$ cat src/rtl/mips_wb_pkg.sv
// Shared widths and the pending-write entry type for the MIPS writeback queue.
//   REG_W     : register address width
//   DATA_W    : register data width
//   DEPTH_DEF : default number of pending-write entries
//   COUNT_W   : width of the pending_count output (holds 0..16)
package mips_wb_pkg;

   localparam int unsigned REG_W     = 5;
   localparam int unsigned DATA_W    = 32;
   localparam int unsigned DEPTH_DEF = 4;
   localparam int unsigned COUNT_W   = 5;

   typedef struct packed {
      logic              valid;
      logic [REG_W-1:0]  wreg;
      logic [DATA_W-1:0] data;
   } wb_entry_t;

endpackage

$ cat src/rtl/mips_wb_fifo.sv
// Circular storage for pending register writes.
//   clk, rst_n           : clock, async active-low reset
//   push, push_reg/data  : enqueue one entry at the write pointer
//   pop                  : retire the entry at the read pointer
//   entries_o            : all slots (valid bit marks live entries)
//   rd_ptr_o             : index of the oldest entry
//   count_o              : number of live entries
module mips_wb_fifo
   import mips_wb_pkg::*;
#(
   parameter int unsigned DEPTH = DEPTH_DEF
) (
   input  logic                         clk,
   input  logic                         rst_n,
   input  logic                         push,
   input  logic [REG_W-1:0]             push_reg,
   input  logic [DATA_W-1:0]            push_data,
   input  logic                         pop,
   output wb_entry_t [DEPTH-1:0]        entries_o,
   output logic [$clog2(DEPTH)-1:0]     rd_ptr_o,
   output logic [COUNT_W-1:0]           count_o
);

   localparam int unsigned PTR_W = $clog2(DEPTH);

   wb_entry_t          mem_q [DEPTH];
   wb_entry_t          mem_d [DEPTH];
   logic [PTR_W-1:0]   rd_ptr_q, rd_ptr_d;
   logic [PTR_W-1:0]   wr_ptr_q, wr_ptr_d;
   logic [COUNT_W-1:0] count_q, count_d;

   // Next-state: pointers wrap naturally because DEPTH is a power of two.
   always_comb begin
      mem_d    = mem_q;
      rd_ptr_d = rd_ptr_q;
      wr_ptr_d = wr_ptr_q;
      if (pop) begin
         mem_d[rd_ptr_q].valid = 1'b0;
         rd_ptr_d              = rd_ptr_q + PTR_W'(1);
      end
      if (push) begin
         mem_d[wr_ptr_q] = '{valid: 1'b1, wreg: push_reg, data: push_data};
         wr_ptr_d        = wr_ptr_q + PTR_W'(1);
      end
      count_d = count_q + COUNT_W'(push) - COUNT_W'(pop);
   end

   always_ff @(posedge clk or negedge rst_n) begin
      if (!rst_n) begin
         for (int unsigned i = 0; i < DEPTH; i++) begin
            mem_q[i] <= '0;
         end
         rd_ptr_q <= '0;
         wr_ptr_q <= '0;
         count_q  <= '0;
      end else begin
         mem_q    <= mem_d;
         rd_ptr_q <= rd_ptr_d;
         wr_ptr_q <= wr_ptr_d;
         count_q  <= count_d;
      end
   end

   always_comb begin
      for (int unsigned i = 0; i < DEPTH; i++) begin
         entries_o[i] = mem_q[i];
      end
   end

   assign rd_ptr_o = rd_ptr_q;
   assign count_o  = count_q;

endmodule

$ cat src/rtl/mips_writeback_queue.sv
// Writeback queue between ALU / load unit and the register file.
//   alu_*/mem_*        : result offers (valid/ready); load unit has priority
//   signal_reg_write,
//   write_reg/data     : head entry, committed and retired every edge it is shown
//   lookup_reg_k       : operand addresses; lookup_hit_k/data_k report the
//                        youngest pending write to that register
//   pending_count      : live entry count
module mips_writeback_queue
   import mips_wb_pkg::*;
#(
   parameter int unsigned DEPTH = DEPTH_DEF
) (
   input  logic               clk,
   input  logic               rst_n,
   input  logic               alu_valid,
   input  logic [REG_W-1:0]   alu_reg,
   input  logic [DATA_W-1:0]  alu_data,
   output logic               alu_ready,
   input  logic               mem_valid,
   input  logic [REG_W-1:0]   mem_reg,
   input  logic [DATA_W-1:0]  mem_data,
   output logic               mem_ready,
   output logic               signal_reg_write,
   output logic [REG_W-1:0]   write_reg,
   output logic [DATA_W-1:0]  write_data,
   input  logic [REG_W-1:0]   lookup_reg_1,
   input  logic [REG_W-1:0]   lookup_reg_2,
   output logic               lookup_hit_1,
   output logic               lookup_hit_2,
   output logic [DATA_W-1:0]  lookup_data_1,
   output logic [DATA_W-1:0]  lookup_data_2,
   output logic [COUNT_W-1:0] pending_count
);

   localparam int unsigned PTR_W = $clog2(DEPTH);

   wb_entry_t [DEPTH-1:0] entries;
   logic [PTR_W-1:0]      rd_ptr;
   logic                  full_c;
   logic                  mem_fire_c;
   logic                  alu_fire_c;
   logic                  push_c;
   logic                  pop_c;
   logic [REG_W-1:0]      push_reg_c;
   logic [DATA_W-1:0]     push_data_c;
   logic [PTR_W-1:0]      idx_c;

   // Arbitration: no refill while full, even if the head retires this edge.
   assign full_c     = (pending_count == COUNT_W'(DEPTH));
   assign mem_ready  = !full_c;
   assign alu_ready  = !full_c && !mem_valid;
   assign mem_fire_c = mem_valid && mem_ready;
   assign alu_fire_c = alu_valid && alu_ready;

   // Writes to r0 are accepted and dropped.
   assign push_reg_c  = mem_fire_c ? mem_reg  : alu_reg;
   assign push_data_c = mem_fire_c ? mem_data : alu_data;
   assign push_c      = (mem_fire_c && (mem_reg != '0)) || (alu_fire_c && (alu_reg != '0));
   assign pop_c       = (pending_count != '0);

   mips_wb_fifo #(.DEPTH(DEPTH)) u_fifo (
      .clk       (clk),
      .rst_n     (rst_n),
      .push      (push_c),
      .push_reg  (push_reg_c),
      .push_data (push_data_c),
      .pop       (pop_c),
      .entries_o (entries),
      .rd_ptr_o  (rd_ptr),
      .count_o   (pending_count)
   );

   // Register-file port shows the head while anything is pending.
   assign signal_reg_write = pop_c;
   assign write_reg        = pop_c ? entries[rd_ptr].wreg : '0;
   assign write_data       = pop_c ? entries[rd_ptr].data : '0;

   // Walk oldest to youngest so the last match is the youngest.
   always_comb begin
      lookup_hit_1  = 1'b0;
      lookup_hit_2  = 1'b0;
      lookup_data_1 = '0;
      lookup_data_2 = '0;
      idx_c         = '0;
      for (int unsigned k = 0; k < DEPTH; k++) begin
         idx_c = rd_ptr + PTR_W'(k);
         if (entries[idx_c].valid && (lookup_reg_1 != '0) && (entries[idx_c].wreg == lookup_reg_1)) begin
            lookup_hit_1  = 1'b1;
            lookup_data_1 = entries[idx_c].data;
         end
         if (entries[idx_c].valid && (lookup_reg_2 != '0) && (entries[idx_c].wreg == lookup_reg_2)) begin
            lookup_hit_2  = 1'b1;
            lookup_data_2 = entries[idx_c].data;
         end
      end
   end

endmodule

$ cat config.mk
export PLATFORM = asap7
export DESIGN_NAME = mips_writeback_queue
export DESIGN_NICKNAME = d
export VERILOG_FILES = /design/src/rtl/mips_wb_pkg.sv /design/src/rtl/mips_wb_fifo.sv /design/src/rtl/mips_writeback_queue.sv
export SDC_FILE = /design/constraint.sdc
export NUM_CORES = 1
export LEC_CHECK = 0
export BUFFER_PORTS_ARGS = -buffer_cell BUFx2_ASAP7_75t_R
export CELL_PAD_IN_SITES_DETAIL_PLACEMENT = 0
export CELL_PAD_IN_SITES_GLOBAL_PLACEMENT = 2
export CORE_ASPECT_RATIO = 1.75
export CORE_UTILIZATION = 42
export CORNER = TC
export DETAILED_ROUTE_END_ITERATION = 6
export PLACE_DENSITY_LB_ADDON = 0.1
export SLEW_MARGIN = 5
export SYNTH_ARGS = -nofsm -noshare
export SYNTH_HDL_FRONTEND = slang
export SYNTH_SLANG_ARGS = --single-unit
$ cat constraint.sdc
# times in ps, capacitances in fF
create_clock -name clk -period 1100 [get_ports clk]
set_clock_uncertainty 5 [all_clocks]
set_input_delay 0 -clock clk [delete_from_list [all_inputs] [get_ports clk]]
set_output_delay 0 -clock clk [all_outputs]
set_load 10 [all_outputs]
==> results of run 1 <==
-- cells by family (layout without fill, tap and decap cells) --
| logic type | Yosys count | after routing | synth area share (%) |
|---|---|---|---|
| and+or+nand+nor | 650 | 650 | 25.1 |
| buffers and inverters | 320 | 522 | 8.83 |
| other | 1 | 161 | 0.0184 |
| xor gates and xnor gates | 29 | 29 | 1.95 |
| AOI/OAI and AO/OA | 816 | 816 | 38.5 |
| DFF | 161 | 161 | 25.6 |
-- registers in the layout, indices dropped and copies added (netlist names) --
register and cells:
u_fifo.rd_ptr_o 2, u_fifo.wr_ptr_q 2, u_fifo.entries_o 152, u_fifo.count_o 5
-- how the worst min path moves through the flow --
stage	from	end	cells after the start
CTS	mem_reg[4]	u_fifo.entries_o[74]	5
global route	mem_data[25]	u_fifo.entries_o[101]	5
global placement	rst_n	u_fifo.entries_o[84]	1
floorplan	rst_n	u_fifo.count_o[0]	0
finish	mem_data[25]	u_fifo.entries_o[101]	5
detailed placement	rst_n	u_fifo.entries_o[8]	1
-- worst max-delay path: stages, from the launching register on --
cell	delay, ps
DFFASRHQNx1	71
BUFx3	78
OA211x2	108
OR3x1	31
AO22x1	32
OR3x1	95
NAND2x1	180
OA222x2	74
BUFx2	39
-- cell type report --
type,instances,area (um^2),area share (%)
Multi-Input combinational cell,1495,156,57.3
Sequential cell,161,61.0,22.4
Timing Repair Buffer,390,29.2,10.7
Tie cell,161,7.04,2.59
Tap cell,232,6.77,2.48
Clock buffer,23,6.31,2.32
Inverter,100,4.45,1.63
Clock inverter,9,1.47,0.541
-- power by group through the flow --
stage               Sequential, mW  Clock [mW]  Combinational [mW]
floorplan                    0.403           0                1.40
global placement             0.421           0                1.65
detailed placement           0.421           0                1.65
CTS                          0.418       0.212                1.68
global route                 0.424       0.218                1.75
finish                       0.417       0.211                1.69
-- per-layer routing --
metal | vias to the layer above | share of wire [%] | track usage (%)
M1 | 7751 | - | -
M2 | 12000 | 29 | 25.4
M3 | 1309 | 57 | 35.4
M4 | 261 | 6.4 | 2.29
M5 | 10 | 7.5 | 7.34
M6 | 6 | 0.036 | 0.00922
M7 | - | 0.24 | 0.301
-- per-stage QoR --
stage               power [mW]  hold slack [ps]  util [%]  setup WS, ps
global route              2.39            0.230      48.5           236
CTS                       2.31            0.527      48.4           281
detailed placement        2.07             27.8      44.9           370
floorplan                 1.80            -26.2         -           702
global placement          2.07             27.1      44.9           376
finish                    2.32            -1.11      48.5           228
-- placed cells by master (no fill, tap or decap), types with 3 or more instances in the layout --
cell         Yosys  layout
AND4x1           7       7
OA21x2         180     180
OR4x1            5       5
OR3x1           87      87
OAI21x1         26      26
AO211x2         10      10
OR5x1           33      33
OA211x2        250     250
DFFASRHQNx1    161     161
AOI22x1          6       6
OR2x2            9       9
INVx5            0       3
AND3x1          74      74
TIEHIx1          1     161
OA222x2         20      20
INVx1           99      98
AND5x1          33      33
BUFx3           16      18
BUFx2          200     366
BUFx8            0       5
AOI211x1         3       3
NAND3x1          4       4
AND2x2         119     119
OA22x2          18      18
XNOR2x2         26      26
AOI21x1         80      80
XOR2x2           3       3
NOR2x1           5       5
AO22x1           3       3
BUFx6f           1       4
INVx6            0       3
BUFx10           0       3
AO21x1         203     203
OA221x2         13      13
NOR3x1           7       7
NAND2x1        267     267
BUFx16f          0      16
-- repair_timing --
| action | in CTS | in global routing |
|---|---|---|
| hold endpoints to repair | 206 | 6 |
| setup buffers | 0 | 0 |
| hold buffers | 166 | 3 |
==> impl_metrics.env, run 1 <==
export IMPL_min_period_ps=872
export IMPL_ys_dominant_reg_cell="DFFASRHQNx1"
export IMPL_clk_latency_ps=82
export IMPL_wl_m2_um=2410
export IMPL_finalSetupTns_ps=0
export IMPL_ant_nets=0
export IMPL_ir_worst_vdd_uv=3200
export IMPL_yosys_warnings=1
export IMPL_path_class="reg -> out"
export IMPL_p_sw_share_pct=51.8
export IMPL_die_w_um=20.0
export IMPL_dr_pass1_iters=5
export IMPL_wl_per_cell_um=3.24
export IMPL_drc_errors=0
export IMPL_cellInternalPower_mw=1.12
export IMPL_syn_area_um2=238
export IMPL_path_max_fanout=96
export IMPL_layout_drive_gt1_share_pct=45.8
export IMPL_cts_tree="done"
export IMPL_synth_top_area_cell="DFFASRHQNx1"
export IMPL_grt_max_degree=168
export IMPL_final_area_um2=272
export IMPL_dp_cells=2369
export IMPL_rows=116
export IMPL_clock_power_share_pct=9.1
export IMPL_overflow=0
export IMPL_dieArea_um2=670
export IMPL_yosysMostFrequentCell="NAND2x1"
export IMPL_start_util_pct=42.4
export IMPL_fillers=3241
export IMPL_ys_seq_area_share_pct=25.6
export IMPL_tightestPinTransition_ps=292
export IMPL_gp_congestion=0.641
export IMPL_clk_pin_slew_worst_paths_ps=15
export IMPL_synth_top_area_share_pct=25.6
export IMPL_cap_violations=0
export IMPL_yosys_top_cells_count="267 x NAND2x1, 250 x OA211x2, 203 x AO21x1, 200 x BUFx2, 180 x OA21x2"
export IMPL_maxSlewViolCount=0
export IMPL_dr_first_iter_drc_count=558
export IMPL_worstPathArrival_ps=867
export IMPL_layoutNonFillerInstCount=2571
export IMPL_rsz0062_at_grt="no"
export IMPL_h_tree_depth=4
export IMPL_period_share_pct=79.2
export IMPL_antenna_cells=0
export IMPL_syn2layout_area_growth_pct=14.4
export IMPL_vias_per_cell=8.31
export IMPL_status="finished, violations left"
export IMPL_start_kind="flop"
export IMPL_clock_sinks=161
export IMPL_grt_pass1_wl_um=11900
export IMPL_placed_area_um2=252
export IMPL_finalNetCount=2414
export IMPL_synth_cell_types=39
export IMPL_p_switching_mw=1.20
export IMPL_max_slew_margin_rel_pct=8.59
export IMPL_pwr_share_comb_pct=73.0
export IMPL_r2r_start="u_fifo.count_o[3]"
export IMPL_ys_top_cells_by_area="DFFASRHQNx1 26%, OA211x2 12%, NAND2x1 9.8%, OA21x2 7.7%, AO21x1 7.5%"
export IMPL_num_io_pins=199
export IMPL_power_density_nw_per_um2=8530
export IMPL_hold_slack_ps=-1.11
export IMPL_wl_m4_um=531
export IMPL_startpoint="u_fifo.rd_ptr_o[1]"
export IMPL_crit_path_end_kind="output pin"
export IMPL_fmax_mhz=1150
export IMPL_num_vias=21400
export IMPL_finalHoldViolCount=1
export IMPL_die_y_um=33.5
export IMPL_sequentialPowerShare_pct=18.0
export IMPL_postSynthAreaPerCell_um2=0.120
export IMPL_worstRegToRegCells=7
export IMPL_regToRegEndpoint="u_fifo.entries_o[81]"
export IMPL_crit_required_ps=1095
export IMPL_failed_checks="hold timing"
export IMPL_endpoint="lookup_data_1[14]"
export IMPL_setup_viol=0
export IMPL_min_path_type="in -> reg"
export IMPL_wl_m3_um=4740
export IMPL_leakagePower_nw=221
export IMPL_ys_ff_latch=161
export IMPL_core_area_um2=562
export IMPL_syn_inst=1977
export IMPL_io_buffers=198
export IMPL_ys_async_sr_fraction_pct=100
export IMPL_dp_hpwl_um=6090
export IMPL_drt_wl_total_um=8330
export IMPL_rrSetupSlack_ps=568
export IMPL_grt_pass1_vias=19000
export IMPL_cts_root_buf="BUFx8"
export IMPL_cts_buffer_depth=2
export IMPL_grt_use_total_pct=14.7
export IMPL_numCtsBuffers=17
Note: power is estimated with default switching activity, not from simulation.
==> run 2: changes to the inputs <==
--- a/config.mk
+++ b/config.mk
@@ -5,11 +5,12 @@
 export SDC_FILE = /design/constraint.sdc
 export NUM_CORES = 1
 export LEC_CHECK = 0
+export ABC_AREA = 1
 export BUFFER_PORTS_ARGS = -buffer_cell BUFx2_ASAP7_75t_R
 export CELL_PAD_IN_SITES_DETAIL_PLACEMENT = 0
 export CELL_PAD_IN_SITES_GLOBAL_PLACEMENT = 2
 export CORE_ASPECT_RATIO = 1.75
-export CORE_UTILIZATION = 42
+export CORE_UTILIZATION = 39
 export CORNER = TC
 export DETAILED_ROUTE_END_ITERATION = 6
 export PLACE_DENSITY_LB_ADDON = 0.1
==> constraint.sdc (replaced) <==
# times in ps, capacitances in fF
create_clock -name clk -period 890 [get_ports clk]
set_clock_uncertainty 5 [all_clocks]
set_input_delay 0 -clock clk [delete_from_list [all_inputs] [get_ports clk]]
set_output_delay 0 -clock clk [all_outputs]
set_load 10 [all_outputs]
==> run 2 against run 1 <==
  * The flow now finishes without violations
  * Synthesized cell count rose by 17%
  * Setup slack worse by 110 ps
  * First-iteration DRC count is 46% lower
  * Cell count rose by 19%
==> impl_metrics.env, run 2 <==
export IMPL_worstPathArrival_ps=770
export IMPL_clk_pin_slew_worst_paths_ps=17
export IMPL_cts_root_buf="BUFx8"
export IMPL_rrSetupSlack_ps=263
export IMPL_grt_use_total_pct=13.5
export IMPL_postSynthAreaPerCell_um2=0.114
export IMPL_start_util_pct=39.3
export IMPL_yosys_warnings=1
export IMPL_final_util_pct=45.6
export IMPL_dr_first_iter_drc_count=299
export IMPL_syn2layout_area_growth_pct=16.1
export IMPL_r2r_start="u_fifo.count_o[1]"
export IMPL_h_tree_depth=4
export IMPL_largest_reg_flops=152
export IMPL_min_period_ps=775
export IMPL_yosysMostFrequentCell="OAI21x1"
export IMPL_grt_pass1_vias=20500
export IMPL_whs_path_depth=7
export IMPL_dr_pass1_iters=4
export IMPL_tightestPinTransition_ps=282
export IMPL_gp_congestion=0.604
export IMPL_layout_commonest_cell="BUFx2"
export IMPL_crit_required_ps=885
export IMPL_start_kind="flop"
export IMPL_ys_dominant_reg_cell="DFFASRHQNx1"
export IMPL_path_cells="BUFx6f -> NOR2x1 -> OAI21x1 -> NAND2x1 -> XOR2x2 -> NOR2x2 -> NAND2x2 -> INVx1 -> NOR2x1 -> OAI21x1 -> NAND2x1 -> BUFx2"
export IMPL_critical_path_top_delay_family="simple AND/OR/NAND/NOR gates"
export IMPL_grt_pass1_wl_um=12700
export IMPL_die_w_um=21.7
export IMPL_p_total_mw=3.26
export IMPL_ys_async_sr_fraction_pct=100
export IMPL_hold_path_end="u_fifo.entries_o[18]"
export IMPL_dp_cells=2770
export IMPL_finalNetCount=2880
export IMPL_finalHoldViolCount=0
export IMPL_core_area_um2=674
export IMPL_ir_worst_vdd_uv=4640
export IMPL_overflow=0
export IMPL_path_class="reg -> out"
export IMPL_dieArea_um2=791
export IMPL_leakagePower_nw=235
export IMPL_dp_hpwl_um=6850
export IMPL_die_y_um=36.5
export IMPL_cap_violations=0
export IMPL_hold_buffers=255
export IMPL_power_density_nw_per_um2=10600
export IMPL_layout_drive_gt1_share_pct=27.1
export IMPL_grt_max_degree=112
export IMPL_drt_wl_total_um=8950
export IMPL_layoutNonFillerInstCount=3059
export IMPL_postCtsSetupRepairBufs=0
export IMPL_min_path_type="in -> reg"
export IMPL_synth_cell_types=35
export IMPL_syn_area_um2=265
export IMPL_ys_top_cells_by_area="DFFASRHQNx1 23%, OAI21x1 15%, AO21x1 11%, NAND2x1 11%, NOR2x1 9.5%"
export IMPL_cts_buffer_depth=2
export IMPL_ys_ff_latch=161
export IMPL_status="completed"
export IMPL_finalSetupTns_ps=0
export IMPL_rsz0062_at_grt="no"
export IMPL_synth_top_area_share_pct=23.1
export IMPL_path_max_fanout=99
export IMPL_wl_per_cell_um=2.92
export IMPL_cts_tree="done"
export IMPL_clk_latency_ps=80
export IMPL_fmax_mhz=1290
export IMPL_max_slew_margin_rel_pct=12.0
export IMPL_final_cell_mix="452 x BUFx2, 342 x OAI21x1, 339 x AO21x1"
export IMPL_worstRegToRegCells=10
export IMPL_crit_path_end_kind="output pin"
export IMPL_regToRegEndpoint="u_fifo.entries_o[133]"
export IMPL_num_vias=21700
export IMPL_synth_top_area_cell="DFFASRHQNx1"
export IMPL_num_io_pins=199
export IMPL_rows=127
export IMPL_setup_viol=0
export IMPL_numCtsBuffers=17
export IMPL_io_buffers=198
export IMPL_cp_slowest_cell="NAND2x2"
export IMPL_hold_slack_ps=1.28
export IMPL_syn_inst=2317
export IMPL_yosys_top_cells_count="342 x OAI21x1, 339 x AO21x1, 333 x NAND2x1, 288 x NOR2x1, 205 x INVx1"
export IMPL_vias_per_cell=7.08
export IMPL_period_share_pct=87.1
export IMPL_drc_errors=0
export IMPL_clock_sinks=161
export IMPL_path_buf_inv=3
export IMPL_antenna_cells=0
export IMPL_ant_nets=0
export IMPL_maxSlewViolCount=0
export IMPL_cp_num_cells=12
export IMPL_hold_start="alu_data[18]"
export IMPL_ys_seq_area_share_pct=23.1
export IMPL_cpPeakStageDelay_ps=147
==> run 2: changes by cell type in the layout (fill, tap and decap cells not counted), sizes merged, moves of 75 or more <==
| cell | delta |
|---|---|
| NOR2 | +289 |
| NAND2 | +75 |
| INV | +118 |
| OA211 | -250 |
| BUF | +83 |
| OA21 | -122 |
| NAND3 | +86 |
| OR3 | -82 |
| OAI21 | +316 |
| AO21 | +136 |
==> run 2: worst max-delay path by stage <==
stage                            start  slack, ps                     to
detailed placement  u_fifo.rd_ptr_o[0]        197      lookup_data_2[31]
global route        u_fifo.rd_ptr_o[0]         87      lookup_data_2[31]
floorplan            u_fifo.count_o[1]        479  u_fifo.entries_o[140]
finish              u_fifo.rd_ptr_o[0]        115      lookup_data_2[31]
CTS                 u_fifo.rd_ptr_o[0]        108      lookup_data_2[31]
global placement    u_fifo.rd_ptr_o[0]        202      lookup_data_2[31]
==> run 2: kinds of logic (layout without fill, tap and decap cells) <==
| family | Yosys count | after routing | synth area share, % |
|---|---|---|---|
| and+or+nand+nor | 914 | 914 | 33.8 |
| AOI/OAI and AO/OA | 820 | 820 | 32.1 |
| buffers and inverters | 398 | 726 | 9.66 |
| DFF | 161 | 161 | 23.1 |
| xor gates and xnor gates | 23 | 23 | 1.39 |
| other | 1 | 161 | 0.0165 |
==> run 2: worst min-delay path: cells and delay by family <==
family,cells,cell delay [ps]
compound gates,2,20
buf+inv,4,71
simple gates,1,12
==> run 2: layout make-up <==
class                           instances  area [um^2]
Clock buffer                           17         5.31
Clock inverter                         15         2.74
Fill cell                            3951          367
Inverter                              215         9.67
Multi-Input combinational cell       1757          178
Sequential cell                       161         61.0
Tap cell                              254         7.41
Tie cell                              161         7.04
Timing Repair Buffer                  479         36.1
==> run 2: stage by stage <==
step / instance area (um^2) / worst slack, ps
global route: 307 / 86.7
finish: 307 / 115
global placement: 280 / 202
CTS: 307 / 108
floorplan: 272 / 479
detailed placement: 280 / 197
==> run 2: power breakdown <==
group | leakage (nW) | internal, mW | switching, mW
clock | 10.7 | 0.139 | 0.113
combinational | 196 | 0.850 | 1.68
sequential | 28.0 | 0.366 | 0.110
==> run 2: per-layer routing <==
layer	vias up	GRT usage [%]	routed length (um)
M7	-	0	0
M6	0	0	0
M5	0	4.51	466
M4	176	1.51	350
M3	827	36.5	5600
M2	12300	21.5	2530
M1	8316	-	-
